===== src/rtl/uart_mmio_tx_if.sv =====
// uart_mmio_tx_if: MMIO write/ready handshake between the memory stage and the UART transmitter.
//   mmio_wea   master->slave  write strobe
//   mmio_dat   master->slave  32-bit write data, low byte is the character
//   mmio_read  slave->master  1 = FIFO not full, a write this cycle is accepted
interface uart_mmio_tx_if;
    logic        mmio_wea;
    logic [31:0] mmio_dat;
    logic        mmio_read;
    modport master (output mmio_wea, mmio_dat, input mmio_read);
    modport slave  (input mmio_wea, mmio_dat, output mmio_read);
endinterface


===== src/rtl/uart_mmio_tx.sv =====
// uart_mmio_tx: MMIO-fed TX FIFO plus 8N1 UART serialiser.
//   clk         system clock, posedge
//   Rst         synchronous active-high reset
//   bus         slave side of uart_mmio_tx_if (mmio_wea, mmio_dat in; mmio_read out)
//   tx          serial out, idle high, registered
//   tx_busy     frame in flight or bytes queued
//   fifo_count  bytes queued, not counting the byte in the shifter
//   overflow    sticky flag: a write was dropped because the FIFO was full
module uart_mmio_tx #(
    parameter int CLKS_PER_BIT = 868,
    parameter int FIFO_DEPTH   = 16
) (
    input  logic                            clk,
    input  logic                            Rst,
    uart_mmio_tx_if.slave                   bus,
    output logic                            tx,
    output logic                            tx_busy,
    output logic [$clog2(FIFO_DEPTH):0]     fifo_count,
    output logic                            overflow
);
    localparam int AW = $clog2(FIFO_DEPTH);
    localparam int CW = AW + 1;
    localparam int BW = $clog2(CLKS_PER_BIT);

    typedef enum logic [1:0] {IDLE, START, DATA, STOP} state_t;

    state_t          state_q, state_d;
    logic [BW-1:0]   baud_q, baud_d;
    logic [2:0]      bit_q, bit_d;
    logic [7:0]      shift_q, shift_d;
    logic            tx_q, tx_d;
    logic [AW-1:0]   wr_q, wr_d, rd_q, rd_d;
    logic [CW-1:0]   count_q, count_d;
    logic            overflow_q, overflow_d;
    logic [7:0]      mem_q [FIFO_DEPTH];
    logic            full, push, pop, bit_end;
    logic            unused_hi;

    assign unused_hi = ^bus.mmio_dat[31:8];

    // Fullness is judged before any same-cycle pop, so a write to a full FIFO is dropped even when IDLE pops.
    assign full    = count_q == CW'(FIFO_DEPTH);
    assign push    = bus.mmio_wea && !full;
    assign pop     = state_q == IDLE && count_q != '0;
    assign bit_end = baud_q == BW'(CLKS_PER_BIT - 1);

    assign bus.mmio_read = !full;
    assign tx            = tx_q;
    assign tx_busy       = state_q != IDLE || count_q != '0;
    assign fifo_count    = count_q;
    assign overflow      = overflow_q;

    always_comb begin
        wr_d       = push ? wr_q + 1'b1 : wr_q;
        rd_d       = pop ? rd_q + 1'b1 : rd_q;
        count_d    = count_q + CW'(push) - CW'(pop);
        overflow_d = overflow_q || (bus.mmio_wea && full);
        state_d    = state_q;
        baud_d     = (state_q == IDLE || bit_end) ? '0 : baud_q + 1'b1;
        bit_d      = bit_q;
        shift_d    = shift_q;
        // tx follows the current state one cycle later, keeping the pin glitch-free.
        tx_d       = state_q == START ? 1'b0 : state_q == DATA ? shift_q[0] : 1'b1;
        case (state_q)
            IDLE:  if (pop) begin
                       state_d = START;
                       shift_d = mem_q[rd_q];
                   end
            START: if (bit_end) begin
                       state_d = DATA;
                       bit_d   = '0;
                   end
            DATA:  if (bit_end) begin
                       shift_d = shift_q >> 1;
                       bit_d   = bit_q + 1'b1;
                       state_d = bit_q == 3'd7 ? STOP : DATA;
                   end
            STOP:  if (bit_end) state_d = IDLE;
        endcase
    end

    always_ff @(posedge clk) begin
        if (Rst) begin
            state_q    <= IDLE;
            baud_q     <= '0;
            bit_q      <= '0;
            shift_q    <= '0;
            tx_q       <= 1'b1;
            wr_q       <= '0;
            rd_q       <= '0;
            count_q    <= '0;
            overflow_q <= 1'b0;
        end else begin
            state_q    <= state_d;
            baud_q     <= baud_d;
            bit_q      <= bit_d;
            shift_q    <= shift_d;
            tx_q       <= tx_d;
            wr_q       <= wr_d;
            rd_q       <= rd_d;
            count_q    <= count_d;
            overflow_q <= overflow_d;
        end
    end

    always_ff @(posedge clk) begin
        if (push) mem_q[wr_q] <= bus.mmio_dat[7:0];
    end
endmodule


===== src/flat_wrapper.sv =====
// flat-port wrapper written by rule: the top's interface ports become plain ports
module uart_mmio_tx_flat 
#(
    parameter int CLKS_PER_BIT = 868,
    parameter int FIFO_DEPTH   = 16
)
  (clk, Rst, tx, tx_busy, fifo_count, overflow, bus_mmio_wea, bus_mmio_dat, bus_mmio_read);
  uart_mmio_tx_if bus_i ();
  input  logic clk;
  input  logic Rst;
  output logic tx;
  output logic tx_busy;
  output logic [$clog2(FIFO_DEPTH):0] fifo_count;
  output logic overflow;
  input wire logic [$bits(bus_i.mmio_wea)-1:0] bus_mmio_wea;
  input wire logic [$bits(bus_i.mmio_dat)-1:0] bus_mmio_dat;
  output wire logic [$bits(bus_i.mmio_read)-1:0] bus_mmio_read;
  assign bus_i.mmio_wea = bus_mmio_wea;
  assign bus_i.mmio_dat = bus_mmio_dat;
  assign bus_mmio_read = bus_i.mmio_read;
  uart_mmio_tx #(.CLKS_PER_BIT(CLKS_PER_BIT), .FIFO_DEPTH(FIFO_DEPTH)) u_core (.clk(clk), .Rst(Rst), .bus(bus_i), .tx(tx), .tx_busy(tx_busy), .fifo_count(fifo_count), .overflow(overflow));
endmodule

===== config.mk =====
export PLATFORM = asap7
export DESIGN_NAME = uart_mmio_tx_flat
export DESIGN_NICKNAME = d
export VERILOG_FILES = /design/src/rtl/uart_mmio_tx_if.sv /design/src/rtl/uart_mmio_tx.sv /design/src/flat_wrapper.sv
export SDC_FILE = /design/constraint.sdc
export NUM_CORES = 1
export LEC_CHECK = 0
export BUFFER_PORTS_ARGS = -buffer_cell BUFx2_ASAP7_75t_R
export CAP_MARGIN = 25
export CORE_MARGIN = 1.2
export CORE_UTILIZATION = 40
export CORNER = WC
export DETAILED_ROUTE_END_ITERATION = 16
export GPL_ROUTABILITY_DRIVEN = 0
export GPL_TIMING_DRIVEN = 0
export PLACE_DENSITY_LB_ADDON = 0.08
export SYNTH_ARGS = -nofsm -noshare
export SYNTH_HDL_FRONTEND = slang
export SYNTH_SLANG_ARGS = --single-unit

===== constraint.sdc =====
# times in ps, capacitances in fF
create_clock -name clk -period 590 [get_ports clk]
set_clock_uncertainty 10 [all_clocks]
set_input_delay 59 -clock clk [delete_from_list [all_inputs] [get_ports clk]]
set_output_delay 59 -clock clk [all_outputs]
set_load 2 [all_outputs]

==> out/qor.yml, run 1 <==
route:
  drtIter0Drc: 181
  drt_pass1_iterations: 3
  m3_length_um: 1370
  highest_layer: "M5"
  post-route-drc-count: 0
  ant_nets: 0
  wirelength_um: 2840
  vias_per_cell: 7.22
  wl_per_cell_um: 2.56
  m4WireLength_um: 136
  vias: 8033
  wirelength_m2_um: 1300
run_status:
  status: "complete, no violations"
place:
  dp_hpwl_um: 1950
  dp_slack_ps: -37.8
  portBuffers: 18
logic_synthesis:
  async_reset_ff_frac: 0
  synth_area_sq_um: 120
  yosysWarnings: 1
  syn_avg_cell_area_sq_um: 0.133
  synth_commonest_cells: "170 x DFFHQNx1, 127 x AO21x1, 120 x NOR2x1"
  yosysUniqueCellTypes: 36
  syn-num-nets: 943
  synth_sequential_area_ratio: 0.412
  synth_cells: 907
  yosys.area.top_type_share: 0.412
  synth_top_cell_by_area: "DFFHQNx1"
  synthTopCellsByArea: "DFFHQNx1 41%, AO21x1 9.2%, NOR2x1 8.7%, NAND2x1 5.3%, OA211x2 4.4%"
  synth_seq_cells: 170
  synthFlopType: "DFFHQNx1"
  synthMostInstantiatedCell: "DFFHQNx1"
pwr:
  switching_share: 0.294
  seqPwrFrac: 0.372
  intPower_uw: 762
  pwr-share-comb: 0.339
  switchingPower_uw: 318
  p_per_area_mw_per_mm2: 8010
  p_clk_frac: 0.289
  ir_drop_v: 0.00240
  total_power_uw: 1080
  p_leak_uw: 1.77
timing:
  worst_pin_slew_ps: 160
  fmax_mhz: 1770
  min_period_ps: 566
  slew_violations: 0
  finalCritPeriodShare: 0.960
  finalSetupViolCount: 0
  fin_ws_ps: 23.9
  hold_violations: 0
  maxSlewHeadroom: 0.499
  tns_ps: 0
  grt_setup_unrepaired: "false"
  holdWs_ps: 9.74
die:
  initial_core_util: 0.409
  die_w_um: 19.7
  die_h_um: 19.7
  core_area_sq_um: 294
  rows: 63
  dieArea_sq_um: 390
  io_pins: 44
clocking:
  cts.path.max_buffers: 2
  cts_buffers: 17
  path_clk_slew_ps: 25
  cts_tree: "done"
  htree_levels: 4
  insertion_delay_ps: 130
  root_buffer: "BUFx4"
  clock_sinks: 170
final_layout:
  nFillCells: 1530
  syn_to_final_growth_pct: 12.3
  layout.nets: 1010
  fin_util: 0.459
  drive_gt1_frac: 0.326
  antenna_cells: 0
global_route:
  grt_pass1_vias: 7204
  track_usage: 0.0893
  gr-total-overflow: 0
  grt_first_pass_wirelength_um: 4160
  grt_max_degree: 17
critical_path:
  crit_fanout: 10
  crit_slowest_cell: "DFFHQNx1"
  cp_cell_sequence: "BUFx3, NAND2x1, AOI21x1, BUFx6f, XNOR2x2, AND2x2, FAx1, NOR2x1, AO32x1, XNOR2x2, AND2x2"
  endpoint_kind: "flip-flop"
  worst-path-buf-inv: 2
  cp-start-kind: "flip-flop"
  worst_ep_arrival_time_ps: 662
  critPathMaxStageDelay_ps: 75
  critical_path_class: "flip-flop to flip-flop"
  rrSetupSlack_ps: 24
  cp.required_ps: 686
  crit_family: "simple AND/OR/NAND/NOR gates"
run:
  max_cap_violations: 0
worst_hold_path:
  hold_class: "input port to flip-flop"
==> power groups by stage <==
stage                     Combinational [uW]  Sequential [uW]  Clock [uW]
after floorplan                          303              410           0
after global placement                   356              415           0
after detailed placement                 356              415           0
after CTS                                365              403         315
after global routing                     384              406         324
final                                    367              403         313
==> worst reg2reg max path, delay by kind of cell, from the launching register on <==
| kind | cells | stage delay (ps) |
|---|---|---|
| and+or+nand+nor | 4 | 124 |
| adders and majority gates | 1 | 61 |
| AOI/OAI and AO/OA | 2 | 83 |
| DFF | 1 | 75 |
| xor gates and xnor gates | 2 | 110 |
| buffers and inverters | 2 | 84 |
==> repair_timing <==
action | 4_1_cts | 5_1_grt
setup buffers | 4 | 1
resized for setup | 0 | 0
hold buffers | 25 | 0
pin swaps | 0 | 2
hold endpoints to repair | 53 | 0
setup endpoints to repair | 2 | 2
==> per-stage QoR <==
step | instances | cell area [sq um]
2_1_floorplan | 907 | 120
3_3_place_gp | 1051 | 125
3_5_place_dp | 1051 | 125
4_1_cts | 1111 | 135
5_1_grt | 1112 | 135
6_report | 1112 | 135
==> registers in the layout (all words and copies together), names as in the netlist, named ones only <==
name               count
u_core.bit_q           3
u_core.state_q         2
u_core.overflow        1
u_core.tx              1
u_core.shift_q         8
u_core.rd_q            4
u_core.baud_q         10
u_core.wr_q            4
u_core.mem_q         128
u_core.fifo_count      5
==> cells by family (layout without fill, tap and decap cells) <==
logic type                 after synthesis  count (layout)  share of synthesized area
and+or+nand+nor                        314             314                      0.242
AOI/OAI and AO/OA                      260             260                      0.228
DFF                                    170             170                      0.412
buffers and inverters                  149             228                     0.0984
xor gates and xnor gates                13              13                     0.0175
adders and majority gates                1               1                    0.00170
==> layout by cell type, fill, tap and decap left out, types with 12 or more instances in the layout <==
master and count:
NAND2x1 73, AO21x1 127, AND2x2 44, OA21x2 36, AO21x2 12, NOR2x1 120, BUFx10 18, INVx1 66
BUFx3 13, AND3x1 17, OR3x1 27, AOI221x1 14, BUFx6f 21, DFFHQNx1 170, BUFx2 85, OA211x2 45
==> cell type report <==
type	instances	area [sq um]	area share
Clock inverter	4	0.627	0.00464
Timing Repair Buffer	48	3.50	0.0259
Sequential cell	170	49.6	0.367
Buffer	79	8.75	0.0648
Tap cell	126	3.67	0.0272
Multi-Input combinational cell	588	58.9	0.436
Inverter	70	3.15	0.0233
Clock buffer	27	6.91	0.0512
==> path summary, 6_finish.rpt <==
check                                               startpoint                              end  cells past startpoint
worst max-delay path            u_core.state_q[1]$_SDFFE_PP0P_  u_core.fifo_count[4]$_SDFF_PP0_                     11
worst min-delay path                              bus_mmio_wea       u_core.overflow$_SDFF_PP0_                      4
worst max register to register  u_core.state_q[1]$_SDFFE_PP0P_  u_core.fifo_count[4]$_SDFF_PP0_                     11
worst min register to register    u_core.mem_q[5][0]$_DFFE_PP_     u_core.mem_q[5][0]$_DFFE_PP_                      2
==> metal layers <==
metal / vias up / GRT usage
M7: - / 0
M6: 0 / 0
M5: 0 / 0.0150
M4: 35 / 0.0211
M3: 226 / 0.179
M2: 4592 / 0.218
M1: 3180 / -
No activity file was read; power rests on OpenSTA's default activity.
==> run 2, diff against run 1 <==
CORE_UTILIZATION = 57   (was 40)
CTS_BUF_LIST = BUFx8_ASAP7_75t_R   (was unset)
RECOVER_POWER = 50   (was unset)
==> run 2 against run 1 <==
Core utilization increased by 16 points. Largest cell class unchanged. Cell count decreased by 3.3%. Sequential share of layout area increased by 1.9 points. Wire length decreased by 11%. Design area decreased by 4.9%. Flip-flop and latch count unchanged. Worst setup slack improved by 1.3 ps. Sequential power about the same. Count of clock-buffer cells in the layout decreased by 7. Worst hold slack got worse by 5.7 ps.
==> out/qor.yml, run 2 (synthesis results as in run 1) <==
critical_path:
  r2r_start: "u_core.fifo_count[3]$_SDFF_PP0_"
  cp-startpoint: "u_core.fifo_count[3]$_SDFF_PP0_"
  crit_fanout: 9  # -1
  worst_ep_arrival_time_ps: 628  # -35 ps
  critical_path_class: "flip-flop to flip-flop"
  cp-start-kind: "flip-flop"
  cp.required_ps: 653  # -33 ps
  endpoint_kind: "flip-flop"
timing:
  hold_violations: 0  # unchanged
  worst_pin_slew_ps: 165  # +5.08 ps
  maxSlewHeadroom: 0.483  # -0.0159
  holdWs_ps: 4.07  # -5.67 ps
  slew_violations: 0  # unchanged
  min_period_ps: 565  # -1.29 ps
  finalCritPeriodShare: 0.957  # -0.00219
  tns_ps: 0  # unchanged
  grt_setup_unrepaired: "false"
  finalSetupViolCount: 0  # unchanged
  fmax_mhz: 1770  # +0.23%
pwr:
  p_leak_uw: 1.62  # -8.4%
  p_per_area_mw_per_mm2: 7540  # -6.0%
  ir_drop_v: 0.00251  # +4.4%
die:
  die_w_um: 16.9  # -14%
  die_h_um: 16.9  # -14%
  dieArea_sq_um: 286  # -26%
  rows: 53  # -16%
  initial_core_util: 0.581  # +0.172
  core_area_sq_um: 207  # -30%
  io_pins: 44  # unchanged
global_route:
  grt_max_degree: 17  # unchanged
  gr-total-overflow: 0  # unchanged
  track_usage: 0.110  # +0.0206
  grt_first_pass_wirelength_um: 3950  # -5.2%
  grt_pass1_vias: 7492  # +4.0%
final_layout:
  layout.nets: 992  # -1.8%
  regMostFlops: "u_core.mem_q"
  fin_util: 0.620  # +0.161
  antenna_cells: 0  # unchanged
  nFillCells: 1120  # -27%
  layout_commonest_cell: "DFFHQNx1"
  final_cell_mix: "170 x DFFHQNx1, 129 x AO21x1, 120 x NOR2x1"
  reg_top3: "u_core.mem_q: 128 flops, u_core.baud_q: 10 flops, u_core.shift_q: 8 flops"
  syn_to_final_growth_pct: 6.79
  largest_reg_flops: 128  # unchanged
  drive_gt1_frac: 0.304  # -0.0211
route:
  drt_pass1_iterations: 4  # +1
  vias: 8107  # +0.92%
  post-route-drc-count: 0  # unchanged
  vias_per_cell: 7.54  # +4.4%
  ant_nets: 0  # unchanged
  wirelength_um: 2540  # -11%
  drtIter0Drc: 199  # +9.9%
  wl_per_cell_um: 2.36  # -7.5%
clocking:
  insertion_delay_ps: 94  # -37 ps
  cts_buffers: 17  # unchanged
  root_buffer: "BUFx8"
  cts_tree: "done"
  clock_sinks: 170  # unchanged
  cts.path.max_buffers: 2  # unchanged
  path_clk_slew_ps: 30  # +5 ps
  htree_levels: 4  # unchanged
  ctsResizeCount: 0  # unchanged
run_status:
  status: "complete, no violations"
run:
  max_cap_violations: 0  # unchanged
worst_hold_path:
  worstHoldStart: "bus_mmio_dat[1]"
  hold_class: "input port to flip-flop"
place:
  dp_hpwl_um: 1830  # -6.0%
  portBuffers: 18  # unchanged
-- run 2: where the power goes --
| part | leakage, uW | internal (uW) | total, uW | switching (uW) |
|---|---|---|---|---|
| combinational | 1.01 | 198 | 363 | 164 |
| sequential | 0.530 | 363 | 403 | 39.6 |
| clock | 0.0846 | 98.7 | 202 | 103 |
| total | 1.62 | 659 | 968 | 307 |
-- run 2: path summary, 6_finish.rpt --
check                           slack, ps                              end  cells past startpoint
worst max-delay path                   25  u_core.fifo_count[4]$_SDFF_PP0_                     11
worst min-delay path                    4     u_core.mem_q[4][1]$_DFFE_PP_                      2
worst min register to register         88    u_core.mem_q[11][0]$_DFFE_PP_                      2
worst max register to register         25  u_core.fifo_count[4]$_SDFF_PP0_                     11
-- run 2: routing by layer --
metal	wire [um]	vias up	GRT usage
M5	30	0	0.0176
M6	0	0	0
M7	0	-	0
M2	997	4502	0.257
M3	1280	418	0.231
M4	232	41	0.0256
M1	-	3146	-
-- run 2: cell type report --
type                            count  area (sq um)  share of cell area
Sequential cell                   170          49.6               0.386
Clock buffer                       20          3.50              0.0272
Timing Repair Buffer               30          2.19              0.0170
Clock inverter                     12          1.34              0.0104
Inverter                           70          3.15              0.0245
Buffer                             79          7.64              0.0595
Tap cell                          106          3.09              0.0241
Multi-Input combinational cell    588          58.0               0.451
-- run 2: through the flow --
| step | setup slack (ps) | cell area, sq um | power [uW] | cells |
|---|---|---|---|---|
| 6_report | 25.2 | 128 | 968 | 1075 |
| 5_1_grt | 6.12 | 128 | 995 | 1075 |
| 4_1_cts | 2.97 | 130 | 963 | 1069 |
| 3_5_place_dp | -34.1 | 125 | 764 | 1031 |
| 3_3_place_gp | -25.9 | 125 | 760 | 1031 |
| 2_1_floorplan | 3.42 | 120 | 713 | 907 |
-- run 2: critical path, cell delays in order, from the launching register on --
cell and delay [ps]:
DFFHQNx1 85, AND4x1 38, BUFx6f 33, AOI21x1 34, BUFx6f 38, XNOR2x2 58, AND2x2 35, FAx1 57
NOR2x1 29, AO32x1 53, XNOR2x2 44, AND2x2 28
-- run 2: repair_timing --
item / in CTS / in global routing
hold endpoints to repair: 6 / 0
pin swaps: 0 / 2
hold buffers: 2 / 0
gates cloned: 0 / 0
setup buffers: 4 / 6
endpoints found under the setup margin: 2 / 2
==> run 3, diff against run 2 <==
CORE_UTILIZATION = 60   (was 57)
clock period = 523 ps   (was 590 ps; I/O delays follow)
==> run 3 against run 2 <==
Flip-flop and latch count unchanged. Worst setup slack lost 14 ps. Sequential power grew 13%. Critical path type unchanged. Largest cell class unchanged.
==> out/qor.yml, run 3 (synthesis results as in run 1) <==
run_status:
  status: "complete, no violations"
critical_path:
  reg2reg_depth: 10  # -1
  cp-startpoint: "u_core.fifo_count[0]$_SDFF_PP0_"
  worst_ep_arrival_time_ps: 588  # -39 ps
  cp_cell_sequence: "AND4x1, BUFx6f, BUFx2, BUFx3, AO21x1, OAI21x1, BUFx6f, OA21x2, OA211x2, BUFx3"
  crit_fanout: 10  # +1
  crit_slowest_cell: "DFFHQNx1"
  r2r_start: "u_core.fifo_count[0]$_SDFF_PP0_"
  critPathMaxStageDelay_ps: 83  # -2 ps
  endpoint_kind: "flip-flop"
  cp-start-kind: "flip-flop"
  rr_endpoint: "u_core.shift_q[4]$_SDFFE_PP0P_"
  rrSetupSlack_ps: 11  # -14 ps
  critical_path_class: "flip-flop to flip-flop"
  endpoint: "u_core.shift_q[4]$_SDFFE_PP0P_"
  cp.required_ps: 599  # -54 ps
pwr:
  p_per_area_mw_per_mm2: 8200  # +8.8%
  ir_drop_v: 0.00344  # +37%
  p_leak_uw: 1.67  # +3.0%
place:
  dp_slack_ps: -95.4  # -61.3 ps
  dp_hpwl_um: 1830  # +0.28%
  portBuffers: 18  # unchanged
  place_area_sq_um: 125  # about the same
timing:
  slew_violations: 0  # unchanged
  fmax_mhz: 1950  # +10%
  grt_setup_unrepaired: "false"
  holdWs_ps: 3.53  # -0.547 ps
  tns_ps: 0  # unchanged
  min_period_ps: 512  # -52.6 ps
  worst_pin_slew_ps: 130  # -35.0 ps
  hold_violations: 0  # unchanged
  fin_ws_ps: 10.8  # -14.4 ps
  finalSetupViolCount: 0  # unchanged
  finalCritPeriodShare: 0.979  # +0.0221
  maxSlewHeadroom: 0.592  # +0.110
global_route:
  track_usage: 0.110  # about the same
  grt_pass1_vias: 7402  # -1.2%
  grt_first_pass_wirelength_um: 3860  # -2.3%
  grt_max_degree: 17  # unchanged
  gr-total-overflow: 0  # unchanged
worst_hold_path:
  hold_class: "input port to flip-flop"
  worstHoldStart: "bus_mmio_dat[5]"
  min_path_cells: 2  # unchanged
run:
  max_cap_violations: 0  # unchanged
clocking:
  insertion_delay_ps: 92  # -2 ps
  htree_levels: 4  # unchanged
  clock_sinks: 170  # unchanged
  root_buffer: "BUFx8"
  cts.path.max_buffers: 2  # unchanged
  cts_buffers: 17  # unchanged
  path_clk_slew_ps: 26  # -4 ps
  cts_tree: "done"
route:
  post-route-drc-count: 0  # unchanged
  m4WireLength_um: 260  # +12%
  drtIter0Drc: 135  # -32%
  ant_nets: 0  # unchanged
  vias_per_cell: 7.52  # -0.30%
  drt_pass1_iterations: 4  # unchanged
  wirelength_um: 2500  # -1.8%
  wl_per_cell_um: 2.32  # -2.0%
  vias: 8098  # -0.11%
  wirelength_m2_um: 961  # -3.6%
  m3_length_um: 1250  # -2.7%
die:
  dieArea_sq_um: 274  # -4.3%
  die_w_um: 16.6  # -2.2%
  io_pins: 44  # unchanged
  core_area_sq_um: 194  # -6.3%
  die_h_um: 16.6  # -2.2%
  rows: 51  # -3.8%
  initial_core_util: 0.620  # +0.0390
final_layout:
  regMostFlops: "u_core.mem_q"
  fin_util: 0.669  # +0.0485
  reg_top3: "u_core.mem_q: 128 flops, u_core.baud_q: 10 flops, u_core.shift_q: 8 flops"
  nFillCells: 1040  # -7.1%
  layout_commonest_cell: "DFFHQNx1"
  layout.nets: 999  # +0.71%
  antenna_cells: 0  # unchanged
  syn_to_final_growth_pct: 7.90
  final_cell_mix: "170 x DFFHQNx1, 128 x AO21x1, 120 x NOR2x1"
  final_cell_area_sq_um: 130  # +1.0%
  largest_reg_flops: 128  # unchanged
  drive_gt1_frac: 0.311  # +0.00633
## run 3: changes by cell type in the layout (fill, tap and decap cells not counted), sizes merged
cell / before / now
CKINVDC: 1 / 0
BUF: 129 / 133
INV: 81 / 84
## run 3: worst min-delay path by stage
stage / endpoint / slack (ps)
6_report: u_core.mem_q[2][5]$_DFFE_PP_ / 4
5_1_grt: u_core.mem_q[8][0]$_DFFE_PP_ / -0.04
4_1_cts: u_core.mem_q[3][4]$_DFFE_PP_ / 0.1
3_5_place_dp: u_core.state_q[1]$_SDFFE_PP0P_ / 86
3_3_place_gp: u_core.wr_q[3]$_SDFFE_PP0P_ / 85
2_1_floorplan: u_core.mem_q[2][5]$_DFFE_PP_ / 55
## run 3: worst max-delay path: cells and delay by family, from the launching register on
family                 cells  cell delay [ps]
buffers and inverters      5              172
AND/OR/NAND/NOR            1               53
AO/OA/AOI/OAI              4              186
flip-flops                 1               83
## run 3: power breakdown
| part | internal [uW] | switching, uW |
|---|---|---|
| logic | 224 | 187 |
| clock network | 92.4 | 104 |
| registers | 410 | 44.5 |
## run 3: metrics by stage
stage          std cells  total power (uW)
2_1_floorplan        907               806
3_5_place_dp        1027               863
3_3_place_gp        1027               858
5_1_grt             1077              1090
4_1_cts             1071              1060
6_report            1077              1060
## run 3: cell type report
cell class | count | area [sq um] | area share
flip-flops and latches | 170 | 49.6 | 0.382
clock buffers | 17 | 2.97 | 0.0229
repair buffers | 38 | 2.80 | 0.0216
clock inverters | 14 | 0.860 | 0.00663
plain buffers | 78 | 8.53 | 0.0657
multi-input cells | 588 | 58.9 | 0.454
well taps | 102 | 2.97 | 0.0229
inverters | 70 | 3.16 | 0.0244
## run 3: routing by layer
| metal | vias to the layer above | global-route usage | part of all wire |
|---|---|---|---|
| M7 | - | 0 | 0 |
| M5 | 2 | 0.0175 | 0.011 |
| M1 | 3159 | - | - |
| M4 | 33 | 0.0339 | 0.10 |
| M6 | 0 | 0 | 0 |
| M2 | 4429 | 0.256 | 0.39 |
| M3 | 475 | 0.225 | 0.50 |
## run 3: timing repair
action | 4_1_cts | 5_1_grt
cloned | 0 | 0
setup buffers | 11 | 4
hold endpoints to repair | 9 | 8
hold buffers | 2 | 3
endpoints found under the setup margin | 3 | 16
pin swaps | 4 | 7
resized for setup | 2 | 1
